[src/rtl/jtag_ram_bridge_pkg.sv]
// Shared definitions for the JTAG-to-RAM bridge: default widths and FSM state encodings.
package jtag_ram_bridge_pkg;

   localparam int DR_LENGTH_DEF  = 32;
   localparam int ADDR_WIDTH_DEF = 14;
   localparam int SYNC_LEN_DEF   = 3;

   typedef enum logic [1:0] {
      IDLE      = 2'd0,
      WR_COMMIT = 2'd1,
      RD_ISSUE  = 2'd2,
      RD_WAIT   = 2'd3
   } bridge_state_t;

endpackage

[src/rtl/jtag_ram_bridge_strobe_sync.sv]
// Strobe synchronizer: SYNC_LEN flop chain plus a history flop for rising-edge detection.
// All flops reset to 1 so a strobe already high at reset release gives no edge.
module jtag_ram_bridge_strobe_sync
   import jtag_ram_bridge_pkg::*;
#(
   parameter int SYNC_LEN = SYNC_LEN_DEF
) (
   input  logic clk,
   input  logic reset,
   input  logic strobe,
   output logic rise
);

   logic [SYNC_LEN-1:0] sync_r;
   logic                hist_r;

   // shift the raw strobe through the chain and keep one stage of history
   always_ff @(posedge clk or posedge reset) begin
      if (reset) begin
         sync_r <= {SYNC_LEN{1'b1}};
         hist_r <= 1'b1;
      end else begin
         sync_r <= {sync_r[SYNC_LEN-2:0], strobe};
         hist_r <= sync_r[SYNC_LEN-1];
      end
   end

   assign rise = sync_r[SYNC_LEN-1] & ~hist_r;

endmodule

[src/rtl/jtag_ram_bridge.sv]
// Bridge between quasi-static JTAG registers (TCK domain) and a dual-port block RAM (clk domain).
// Optional write checksum on csum enabled by defining BRIDGE_CSUM_EN.
module jtag_ram_bridge
   import jtag_ram_bridge_pkg::*;
#(
   parameter int DR_LENGTH  = DR_LENGTH_DEF,
   parameter int ADDR_WIDTH = ADDR_WIDTH_DEF,
   parameter int SYNC_LEN   = SYNC_LEN_DEF
) (
   input  logic                  clk,
   input  logic                  reset,
   input  logic                  wram_enable,
   input  logic                  rram_enable,
   input  logic [DR_LENGTH-1:0]  waddr_in,
   input  logic [DR_LENGTH-1:0]  raddr_in,
   input  logic [DR_LENGTH-1:0]  wdata_in,
   output logic [DR_LENGTH-1:0]  rdata_out,
   output logic                  ram_we,
   output logic [ADDR_WIDTH-1:0] ram_waddr,
   output logic [DR_LENGTH-1:0]  ram_wdata,
   output logic [ADDR_WIDTH-1:0] ram_raddr,
   input  logic [DR_LENGTH-1:0]  ram_rdata,
   output logic                  busy,
   output logic [DR_LENGTH-1:0]  csum
);

   localparam int BURST_BIT = DR_LENGTH - 1;
   localparam logic [ADDR_WIDTH-1:0] ADDR_ONE = {{(ADDR_WIDTH-1){1'b0}}, 1'b1};

   bridge_state_t         state_r, state_s;
   logic                  wr_rise_s, rd_rise_s, wr_req_s, rd_req_s;
   logic                  wr_pend_r, rd_pend_r, wr_pend_s, rd_pend_s;
   logic [ADDR_WIDTH-1:0] wptr_r, rptr_r, wr_addr_r, rd_addr_r;
   logic [ADDR_WIDTH-1:0] wr_addr_new_s, rd_addr_new_s, wr_addr_sel_s, rd_addr_sel_s;
   logic [DR_LENGTH-1:0]  wr_data_r, wr_data_sel_s, rdata_r, ram_wdata_r;
   logic [ADDR_WIDTH-1:0] ram_waddr_r, ram_raddr_r;
   logic                  ram_we_r, busy_r;
   logic                  unused_s;

   jtag_ram_bridge_strobe_sync #(.SYNC_LEN(SYNC_LEN)) u_wr_sync (
      .clk(clk), .reset(reset), .strobe(wram_enable), .rise(wr_rise_s));
   jtag_ram_bridge_strobe_sync #(.SYNC_LEN(SYNC_LEN)) u_rd_sync (
      .clk(clk), .reset(reset), .strobe(rram_enable), .rise(rd_rise_s));

   assign unused_s = ^{waddr_in[DR_LENGTH-2:ADDR_WIDTH], raddr_in[DR_LENGTH-2:ADDR_WIDTH]};

   // a pending request carries the address/data captured when its edge arrived
   assign wr_addr_new_s = waddr_in[BURST_BIT] ? wptr_r : waddr_in[ADDR_WIDTH-1:0];
   assign rd_addr_new_s = raddr_in[BURST_BIT] ? rptr_r : raddr_in[ADDR_WIDTH-1:0];
   assign wr_addr_sel_s = wr_pend_r ? wr_addr_r : wr_addr_new_s;
   assign wr_data_sel_s = wr_pend_r ? wr_data_r : wdata_in;
   assign rd_addr_sel_s = rd_pend_r ? rd_addr_r : rd_addr_new_s;
   assign wr_req_s      = wr_rise_s | wr_pend_r;
   assign rd_req_s      = rd_rise_s | rd_pend_r;

   // next-state and pending-flag logic; write wins over a simultaneous read
   always_comb begin
      state_s   = state_r;
      wr_pend_s = wr_pend_r;
      rd_pend_s = rd_pend_r;
      case (state_r)
         IDLE: begin
            if (wr_req_s) begin
               state_s   = WR_COMMIT;
               wr_pend_s = 1'b0;
               rd_pend_s = rd_req_s;
            end else if (rd_req_s) begin
               state_s   = RD_ISSUE;
               wr_pend_s = 1'b0;
               rd_pend_s = 1'b0;
            end else begin
               state_s   = IDLE;
               wr_pend_s = 1'b0;
               rd_pend_s = 1'b0;
            end
         end
         WR_COMMIT: begin
            wr_pend_s = wr_pend_r | wr_rise_s;
            rd_pend_s = 1'b0;
            if (rd_req_s) begin
               state_s = RD_ISSUE;
            end else begin
               state_s = IDLE;
            end
         end
         RD_ISSUE: begin
            state_s   = RD_WAIT;
            wr_pend_s = wr_pend_r | wr_rise_s;
            rd_pend_s = rd_pend_r | rd_rise_s;
         end
         RD_WAIT: begin
            state_s   = IDLE;
            wr_pend_s = wr_pend_r | wr_rise_s;
            rd_pend_s = rd_pend_r | rd_rise_s;
         end
         default: begin
            state_s   = IDLE;
            wr_pend_s = 1'b0;
            rd_pend_s = 1'b0;
         end
      endcase
   end

   // control state: FSM, pending flags, request capture and burst pointers
   always_ff @(posedge clk or posedge reset) begin
      if (reset) begin
         state_r   <= IDLE;
         wr_pend_r <= 1'b0;
         rd_pend_r <= 1'b0;
         wr_addr_r <= {ADDR_WIDTH{1'b0}};
         wr_data_r <= {DR_LENGTH{1'b0}};
         rd_addr_r <= {ADDR_WIDTH{1'b0}};
         wptr_r    <= {ADDR_WIDTH{1'b0}};
         rptr_r    <= {ADDR_WIDTH{1'b0}};
      end else begin
         state_r   <= state_s;
         wr_pend_r <= wr_pend_s;
         rd_pend_r <= rd_pend_s;
         if (wr_rise_s && !wr_pend_r) begin
            wr_addr_r <= wr_addr_new_s;
            wr_data_r <= wdata_in;
         end
         if (rd_rise_s && !rd_pend_r) begin
            rd_addr_r <= rd_addr_new_s;
         end
         if (state_r == WR_COMMIT) begin
            wptr_r <= ram_waddr_r + ADDR_ONE;
         end
         if (state_r == RD_ISSUE) begin
            rptr_r <= ram_raddr_r + ADDR_ONE;
         end
      end
   end

   // registered RAM-side and JTAG-side outputs
   always_ff @(posedge clk or posedge reset) begin
      if (reset) begin
         ram_we_r    <= 1'b0;
         ram_waddr_r <= {ADDR_WIDTH{1'b0}};
         ram_wdata_r <= {DR_LENGTH{1'b0}};
         ram_raddr_r <= {ADDR_WIDTH{1'b0}};
         rdata_r     <= {DR_LENGTH{1'b0}};
         busy_r      <= 1'b0;
      end else begin
         ram_we_r <= (state_s == WR_COMMIT);
         busy_r   <= (state_s != IDLE);
         if (state_s == WR_COMMIT) begin
            ram_waddr_r <= wr_addr_sel_s;
            ram_wdata_r <= wr_data_sel_s;
         end
         if (state_s == RD_ISSUE) begin
            ram_raddr_r <= rd_addr_sel_s;
         end
         if (state_r == RD_WAIT) begin
            rdata_r <= ram_rdata;
         end
      end
   end

`ifdef BRIDGE_CSUM_EN
   logic [DR_LENGTH-1:0] csum_r;

   // running modulo-2^DR_LENGTH sum of committed write data
   always_ff @(posedge clk or posedge reset) begin
      if (reset) begin
         csum_r <= {DR_LENGTH{1'b0}};
      end else if (ram_we_r) begin
         csum_r <= csum_r + ram_wdata_r;
      end
   end

   assign csum = csum_r;
`else
   assign csum = {DR_LENGTH{1'b0}};
`endif

   assign ram_we    = ram_we_r;
   assign ram_waddr = ram_waddr_r;
   assign ram_wdata = ram_wdata_r;
   assign ram_raddr = ram_raddr_r;
   assign rdata_out = rdata_r;
   assign busy      = busy_r;

endmodule

[config.mk]
export PLATFORM = ihp-sg13g2
export DESIGN_NAME = jtag_ram_bridge
export DESIGN_NICKNAME = d
export VERILOG_FILES = /design/src/rtl/jtag_ram_bridge_pkg.sv /design/src/rtl/jtag_ram_bridge_strobe_sync.sv /design/src/rtl/jtag_ram_bridge.sv
export SDC_FILE = /design/constraint.sdc
export NUM_CORES = 1
export LEC_CHECK = 0
export ABC_AREA = 1
export BUFFER_PORTS_ARGS = -buffer_cell sg13g2_buf_2
export CORE_MARGIN = 20
export CORE_UTILIZATION = 57
export DETAILED_ROUTE_END_ITERATION = 10
export PLACE_DENSITY = 0.95
export SLEW_MARGIN = 20
export SYNTH_ARGS = -nofsm -noshare
export SYNTH_HDL_FRONTEND = slang
export SYNTH_HIERARCHICAL = 1
export SYNTH_SLANG_ARGS = --single-unit
[constraint.sdc]
create_clock -name clk -period 11.7 [get_ports clk]
set_clock_uncertainty 0.15 [all_clocks]
set_input_delay 1.17 -clock clk [delete_from_list [all_inputs] [get_ports clk]]
set_output_delay 1.17 -clock clk [all_outputs]
set_load 0.01 [all_outputs]
# Yosys cells after proc, flatten, opt, wreduce, memory -nomap -nowiden
# Index checks and enable logic that the tools add are counted.
[word_totals]
regBits = 194
inputBits = 132
word_cells = 50
[classes]
n_addsub = 2
eq_ne = 5
mux = 11
bitwise = 6
n_reduce_logical = 8
[op_table]
columns = ["cell", "n"]
rows = [
  ["$mux W14", 4],
  ["$mux W32", 1],
  ["$add A14 B1 Y14 const B", 2],
  ["$pmux W2 S4", 1],
  ["$eq A2 B2 Y1 const B", 3],
  ["$eq A2 B1 Y1 const B", 2],
  ["$mux W2", 2],
  ["$pmux W1 S3", 1],
  ["$reduce_or A3 Y1", 1],
  ["$and A1 B1 Y1", 2],
  ["$logic_and A1 B1 Y1", 2],
  ["$logic_not A1 Y1", 2],
  ["$logic_not A2 Y1", 1],
  ["$not A1 Y1", 2],
  ["$or A1 B1 Y1", 2],
  ["$pmux W1 S2", 1],
  ["$reduce_bool A2 Y1", 1],
  ["$reduce_or A2 Y1", 1],
  ["$mux W1", 1],
]

# Depth between registers and ports, before layout
# Gate-level depths: netlist of the first run.
[logic_depth]
ltp_word = 7
mapped_depth = 11
mapped_depth_nobuf = 10

# By module
# The synthesis of the first run kept the hierarchy.
[by_module_without_submodules]
columns = ["module", "instances", "cells_per_inst", "area_per_inst_um2", "seq_area_each_um2"]
rows = [
  ["jtag_ram_bridge", 1, 888, 15431.1, 9111.9],
  ["jtag_ram_bridge_strobe_sync", 2, 8, 225.0, 196.0],
]

# Worst setup path after synthesis of the first run
# No wires, ideal clock.
[synth_path]
path_kind = "input-to-reg"
startpoint = "input raddr_in[31]"
endpoint = "register ram_raddr_r[10] (netlist: ram_raddr[10])"
arrival_ns = 1.781
required_time_ns = 11.422
path_slack_ns = 9.641
path_stages = 5
path_cell_list = "buf_1 -> buf_1 -> mux2_1 -> o21ai_1 -> a21oi_1"
[synth_via]
elab_chain_len = 2
[synth_lines]
columns = ["element", "line", "text"]
rows = [
  ["from (decl)", "jtag_ram_bridge.sv:15", "input logic [DR_LENGTH-1:0] raddr_in,"],
  ["$mux W14", "jtag_ram_bridge.sv:49", "assign rd_addr_new_s = raddr_in[BURST_BIT] ? rptr_r : raddr_in[ADDR_WIDTH-1:0];"],
  ["$mux W14", "jtag_ram_bridge.sv:52", "assign rd_addr_sel_s = rd_pend_r ? rd_addr_r : rd_addr_new_s;"],
  ["to (signal assigned)", "jtag_ram_bridge.sv:141", "ram_raddr_r <= {ADDR_WIDTH{1'b0}};"],
  ["to (signal assigned)", "jtag_ram_bridge.sv:152", "ram_raddr_r <= rd_addr_sel_s;"],
  ["to (decl)", "jtag_ram_bridge.sv:36", "logic [ADDR_WIDTH-1:0] ram_waddr_r, ram_raddr_r;"],
]
# Every way passes these cells.
# A chain may end at the register's enable or synchronous reset.

# Worst setup path in the final report of the first run
[layout_path]
startpoint = "register wr_pend_r"
endpoint = "register ram_wdata_r[27] (netlist: ram_wdata[27])"
[layout_via]
elab_chain_len = 4
[layout_lines]
columns = ["element", "line", "text"]
rows = [
  ["from (decl)", "jtag_ram_bridge.sv:32", "logic wr_pend_r, rd_pend_r, wr_pend_s, rd_pend_s;"],
  ["from (signal assigned)", "jtag_ram_bridge.sv:117", "wr_pend_r <= wr_pend_s;"],
  ["$or A1 B1 Y1", "jtag_ram_bridge.sv:53", "assign wr_req_s = wr_rise_s | wr_pend_r;"],
  ["$mux W2", "jtag_ram_bridge.sv:63", "if (wr_req_s) begin"],
  ["$pmux W2 S4", "jtag_ram_bridge.sv:61", "case (state_r)"],
  ["$eq A2 B1 Y1", "jtag_ram_bridge.sv:147", "if (state_s == WR_COMMIT) begin"],
  ["to (signal assigned)", "jtag_ram_bridge.sv:140", "ram_wdata_r <= {DR_LENGTH{1'b0}};"],
  ["to (signal assigned)", "jtag_ram_bridge.sv:149", "ram_wdata_r <= wr_data_sel_s;"],
  ["to (decl)", "jtag_ram_bridge.sv:35", "logic [DR_LENGTH-1:0] wr_data_r, wr_data_sel_s, rdata_r, ram_wdata_r;"],
]
# Parallel ways exist; a longest one is shown, timed or not.

==> out/metrics.csv, run 1 <==
stage,metric,value,unit
cts,# resized after CTS,0,
worst_setup_path,CP arrival,2490,ps
hold_path,Hold Crit Depth,0,
floorplan,total core area,27070,sq um
grt,number of global-route vias before repair,7070,
floorplan,num rows,43,
floorplan,Die Ht,206.9,um
routing,Post-Route WL,32.39,mm
layout,"Core Util, Final",0.7176,
floorplan,die width,206.9,um
placed_design,placed insts,1138,
grt,largest net degree at the start of global routing,17,
worst_setup_path,internal reg-to-reg setup slack,9320,ps
cts,Clock Sinks,194,
routing,vias,7023,
timing,Hold Fails Final Rpt,0,
hold_path,type of the most critical hold path,reg2reg,
layout,post-route cell area,19430,sq um
pwr,VDD IR max,3.139,mV
outcome,failing checks,fanout limit,
cts,hold_buf cts,0,
layout,synthesis-to-finish area growth,22.32,%
layout,"commonest non-fill, non-tap cells in the layout","dfrbpq_1, buf_2, nand2_1, o21ai_1, inv_1",
pwr,total power,2.722,mW
layout,final net count,1321,
layout,fin cells,1189,
cts,CTS Buf Count,49,
logic_synthesis,Synth Register Bits,194,
timing,WHS,41.39,ps
logic_synthesis,number of synthesis warnings,5,
cts,CTS tree,done,
timing,setup repair after global routing missed its margin,false,
logic_synthesis,post-synth top area share,0.5984,
placed_design,post-DP HPWL,25.01,mm
layout,"commonest non-fill, non-tap cell in the layout",dfrbpq_1,
outcome,status,"complete, but fails checks",
timing,Tcrit/Tclk final,0.2035,
worst_setup_path,crit end category,flip-flop,
routing,"antenna viol nets, final",0,
layout,ratio of cells with drive above 1 in the final layout,0.2119,
worst_setup_path,RR Endpoint,ram_wdata[27],
timing,Tmin final,2381,ps
logic_synthesis,sequential area share after synthesis,0.5984,
placed_design,dpl ws,8969,ps
routing,DRC violations left,0,
layout,ant diodes,0,
grt,first-pass GRT wire length,49.42,mm
hold_path,hold_sp,u_wr_sync/sync_r[0],
floorplan,# IOs,258,
logic_synthesis,cells after synthesis,904,
pwr,Lkg Pwr,643.8,nW
logic_synthesis,Syn Std Cell Area,15880,sq um
cts,CTS Root Cell,buf_8,
layout,fillcell total,1088,
timing,Final WS setup,9319,ps
cts,setup bufs post-CTS,0,
cts,Worst-Skew Late Latency,380,ps
routing,Via density,5.907,
placed_design,I/O Buffers,191,
hold_path,Hold EP,u_wr_sync/sync_r[1],
grt,global-route usage over all layers,0.1002,
timing,Slew headroom,0.8353,
routing,first-pass iteration count of the detailed router,4,
worst_setup_path,depth of the most critical reg-to-reg path,9,
logic_synthesis,top post-synthesis cells by area,"dfrbpq_1, mux2_1, o21ai_1",
placed_design,GPL Wtd Cong,0.6018,
placed_design,placed instance area,17910,sq um
grt,grt total ovfl,0,
timing,f_max,420.1,MHz
pwr,PD cells,140.1,nW/um^2
logic_synthesis,Synth cell types,19,
timing,"Slew Viols, Final",0,
floorplan,Well Taps,0,
timing,TNS Setup,0,ps
worst_setup_path,WP data required,11810,ps
worst_setup_path,Worst R2R Start,wr_pend_r,
timing,pins over their fanout limit,1,
cts,clock buffer depth,3,
worst_setup_path,critical path launch point type,flip-flop,
worst_setup_path,crit path max fanout,8,
cts,CTS H-tree lvls,5,
timing,Least-Margin Pin Slew,413.0,ps
routing,wire per inst,27.24,um
grt,antenna violations before repair,0,
flow_run,Max-Cap Viols,0,
worst_setup_path,WS Path Type,reg2reg,
logic_synthesis,Yosys top cell by area,dfrbpq_1,
logic_synthesis,Mean Syn Cell Area,17.57,sq um
cts,clk slew on worst S/H paths,30,ps
floorplan,Starting Density,0.5866,
routing,DRT iter0 DRCs,375,
floorplan,Die ar.,42820,sq um
timing,Final Setup Violations,0,
-- Yosys cell counts --
master / n
nand2b_1: 7
buf_4: 2
dfrbpq_1: 194
nor2_2: 2
inv_2: 2
o21ai_1: 140
nor2b_1: 1
xnor2_1: 6
inv_1: 110
a21oi_1: 44
buf_1: 78
nand3_1: 25
mux2_1: 80
nor3_2: 6
tielo: 1
a22oi_1: 9
nor2_1: 45
nand2_1: 150
nand2_2: 2
-- worst max path at each step --
stage                               end      start  depth (start not counted)
after floorplan                    busy      reset                          1
after global placement     ram_waddr[0]      reset                          7
after detailed placement  ram_wdata[17]      reset                          7
after CTS                 ram_wdata[29]  wr_pend_r                          9
after global routing      ram_wdata[29]  wr_pend_r                          9
final                     ram_wdata[27]  wr_pend_r                          9
-- area by class of cell --
cell class | instances | area [sq um] | area share
repair buffers | 283 | 2400 | 0.1236
clock buffers | 49 | 1504 | 0.07743
tie cells | 32 | 232.2 | 0.01195
clock inverters | 2 | 10.89 | 0.0005604
multi-input cells | 517 | 5162 | 0.2657
inverters | 112 | 613.3 | 0.03157
flip-flops and latches | 194 | 9504 | 0.4892
-- sequential cells by signal, summed over array words and instances (netlist names) --
name / count
busy: 1
ram_raddr: 14
ram_waddr: 14
ram_wdata: 32
ram_we: 1
rd_addr_r: 14
rd_pend_r: 1
rdata_out: 32
rptr_r: 14
state_r: 2
u_rd_sync/hist_r: 1
u_rd_sync/sync_r: 3
u_wr_sync/hist_r: 1
u_wr_sync/sync_r: 3
wptr_r: 14
wr_addr_r: 14
wr_data_r: 32
wr_pend_r: 1
-- logic make-up (layout without fill, tap and decap cells) --
group,after synthesis,count (layout),share of synthesized area
compound gates,193,193,0.1113
other cells,1,32,0.0004570
buf+inv,192,446,0.07609
simple gates,238,238,0.1169
flops,194,194,0.5984
xor+xnor,6,6,0.005484
mux,80,80,0.09140
-- critical path, stage by stage, from the launching register on --
cell and delay [ps]:
dfrbpq_1 280, inv_1 160, a21oi_1 120, inv_1 70, nor2_1 330, buf_1 250
buf_1 200, buf_1 250, buf_1 250, mux2_1 210
-- layer usage --
layer | track usage | part of all wire | vias up | wire (um)
Metal5 | 0 | 0 | - | 0
Metal4 | 0.001364 | 0.037 | 0 | 1196
Metal3 | 0.1541 | 0.43 | 225 | 13860
Metal2 | 0.2571 | 0.54 | 3197 | 17330
Metal1 | - | - | 3601 | -
-- power by group --
group / switching (mW) / internal [mW]
Combinational: 0.376 / 0.309
Sequential: 0.114 / 1.32
Clock: 0.196 / 0.406
No activity file was read; power rests on OpenSTA's default activity.
==> run 2, diff against run 1 <==
--- a/config.mk
+++ b/config.mk
@@ -8,9 +8,9 @@
 export ABC_AREA = 1
 export BUFFER_PORTS_ARGS = -buffer_cell sg13g2_buf_2
 export CORE_MARGIN = 20
-export CORE_UTILIZATION = 57
+export CORE_UTILIZATION = 48
 export DETAILED_ROUTE_END_ITERATION = 10
-export PLACE_DENSITY = 0.95
+export PLACE_DENSITY = 0.89
 export SLEW_MARGIN = 20
 export SYNTH_ARGS = -nofsm -noshare
 export SYNTH_HDL_FRONTEND = slang
==> constraint.sdc (replaced) <==
create_clock -name clk -period 2.07 [get_ports clk]
set_clock_uncertainty 0.15 [all_clocks]
set_input_delay 0.207 -clock clk [delete_from_list [all_inputs] [get_ports clk]]
set_output_delay 0.207 -clock clk [all_outputs]
set_load 0.01 [all_outputs]
==> run 2 against run 1 <==
Highest routed layer unchanged. Non-clock buffer count is 94 higher. Critical path depth up 1. Cell count is 7.9% higher. Hold slack worse by 33 ps. Sequential power rose to 5.7 times the previous value. The run still ends with fanout limit unresolved. Setup slack lost 9000 ps. Flip-flop and latch count is the same. Clock power rose to 5.8 times the previous value. Cell area grew 7.8%. Sequential share of layout area down 3.6 points. Via count is 9.0% higher. Die area rose by 15%.
==> out/metrics.csv, run 2 (synthesis results as in run 1) <==
stage,metric,value,unit
outcome,status,"complete, but fails checks",
outcome,failing checks,fanout limit,
grt,antenna violations before repair,0,
hold_path,type of the most critical hold path,in2reg,
floorplan,Well Taps,0,
layout,"commonest non-fill, non-tap cell in the layout",buf_2,
worst_setup_path,critical path launch point type,flip-flop,
routing,DRT iter0 DRCs,463,
cts,# resized after CTS,0,
routing,WL Metal4,2.110,mm
timing,pins over their fanout limit,1,
routing,Via density,5.966,
routing,wire per inst,29.37,um
worst_setup_path,WP data required,2170,ps
routing,DRC violations left,0,
flow_run,Max-Cap Viols,0,
placed_design,post-DP HPWL,25.31,mm
cts,setup bufs post-CTS,0,
pwr,VDD IR max,12.46,mV
layout,ant diodes,0,
layout,synthesis-to-finish area growth,31.90,%
cts,hold_buf cts,90,
worst_setup_path,internal reg-to-reg setup slack,310,ps
cts,Worst-Skew Late Latency,370,ps
grt,global-route usage over all layers,0.09999,
worst_setup_path,WS Path Type,reg2reg,
routing,Metal2 Wirelength,21.29,mm
cts,Clock Sinks,194,
floorplan,Die Ht,221.9,um
grt,largest net degree at the start of global routing,17,
grt,first-pass GRT wire length,55.89,mm
layout,ratio of cells with drive above 1 in the final layout,0.2019,
pwr,PD cells,748.5,nW/um^2
grt,number of global-route vias before repair,7625,
timing,"Slew Viols, Final",0,
routing,"antenna viol nets, final",0,
placed_design,GPL Wtd Cong,0.5504,
layout,final net count,1415,
floorplan,num rows,47,
timing,TNS Setup,0,ps
cts,CTS Buf Count,49,
timing,setup repair after global routing missed its margin,false,
placed_design,I/O Buffers,191,
cts,CTS Root Cell,buf_8,
pwr,Lkg Pwr,900.2,nW
timing,Tcrit/Tclk final,0.8503,
floorplan,die width,221.9,um
timing,Slew headroom,0.8631,
floorplan,Die ar.,49240,sq um
routing,vias,7654,
grt,grt total ovfl,0,
timing,Final Setup Violations,0,
worst_setup_path,CP arrival,1860,ps
routing,first-pass iteration count of the detailed router,4,
timing,Final WS setup,309.8,ps
placed_design,dpl ws,375.5,ps
floorplan,total core area,32230,sq um
cts,clock buffer depth,3,
worst_setup_path,crit end category,flip-flop,
cts,CTS tree,done,
worst_setup_path,crit path max fanout,5,
layout,"commonest non-fill, non-tap cells in the layout","buf_2, dfrbpq_1, nand2_1, o21ai_1, inv_1",
cts,clk slew on worst S/H paths,30,ps
timing,f_max,568.1,MHz
routing,Post-Route WL,37.68,mm
timing,Hold Fails Final Rpt,0,
timing,Tmin final,1760,ps
routing,Metal3 wire len,14.28,mm
floorplan,Starting Density,0.4927,
floorplan,# IOs,258,
timing,Least-Margin Pin Slew,343.2,ps
cts,CTS H-tree lvls,5,
## run 2: changes by cell type in the layout (fill, tap and decap cells not counted)
cell           previous run  this run
dlygate4sd3_1             0        90
buf_2                   191       196
inv_1                   112       111
inv_4                     0         1
buf_1                    92        90
buf_4                     0         1
## run 2: worst paths after layout
check | startpoint | to | depth (start not counted)
setup / recovery | ram_raddr[0] | rptr_r[13] | 10
hold / removal | raddr_in[31] | rd_addr_r[5] | 4
setup reg to reg | ram_raddr[0] | rptr_r[13] | 10
max in group asynchronous | reset | rptr_r[1] | 5
min in group asynchronous | reset | u_rd_sync/hist_r | 3
hold reg to reg | u_wr_sync/sync_r[1] | u_wr_sync/sync_r[2] | 0
## run 2: layout make-up
class | count | area, sq um
fill | 1419 | 11290
sequential | 194 | 9504
clock buffer | 49 | 1504
inverter | 112 | 618.7
tie | 32 | 232.2
multi-input combinational | 517 | 5162
timing repair buffer | 377 | 3915
clock inverter | 2 | 10.89
## run 2: worst max-delay path, stage by stage (launching register included)
cell      delay, ps
dfrbpq_1        230
nand2_2          90
nor3_2          120
nand3_1         220
nor3_2          150
nand3_1         270
nor3_2          170
nand2_1          80
nand2_1          40
nand3_1          60
nand2_1          50
## run 2: per-layer routing
layer	track usage	vias up	part of all wire
Metal1	-	3796	-
Metal5	0	-	0
Metal4	0.01126	0	0.056
Metal3	0.1358	276	0.38
Metal2	0.2691	3582	0.56
## run 2: report_power, final
| part | switching (mW) | total [mW] | internal (mW) |
|---|---|---|---|
| clock network | 1.17 | 3.47 | 2.30 |
| registers | 0.652 | 8.12 | 7.47 |
| logic | 2.24 | 4.09 | 1.85 |
## run 2: stage by stage
| step | hold slack (ps) | power [mW] | area, sq um | std cells | util |
|---|---|---|---|---|---|
| floorplan | 33.58 | 10.39 | 16110 | 935 | - |
| global placement | 33.82 | 11.72 | 17960 | 1142 | 0.5572 |
| detailed placement | 34.22 | 11.93 | 17960 | 1142 | 0.5572 |
| CTS | 0.4348 | 15.53 | 20950 | 1283 | 0.6498 |
| global route | 24.93 | 16.39 | 20950 | 1283 | 0.6498 |
| finish | 8.291 | 15.68 | 20950 | 1283 | 0.6498 |
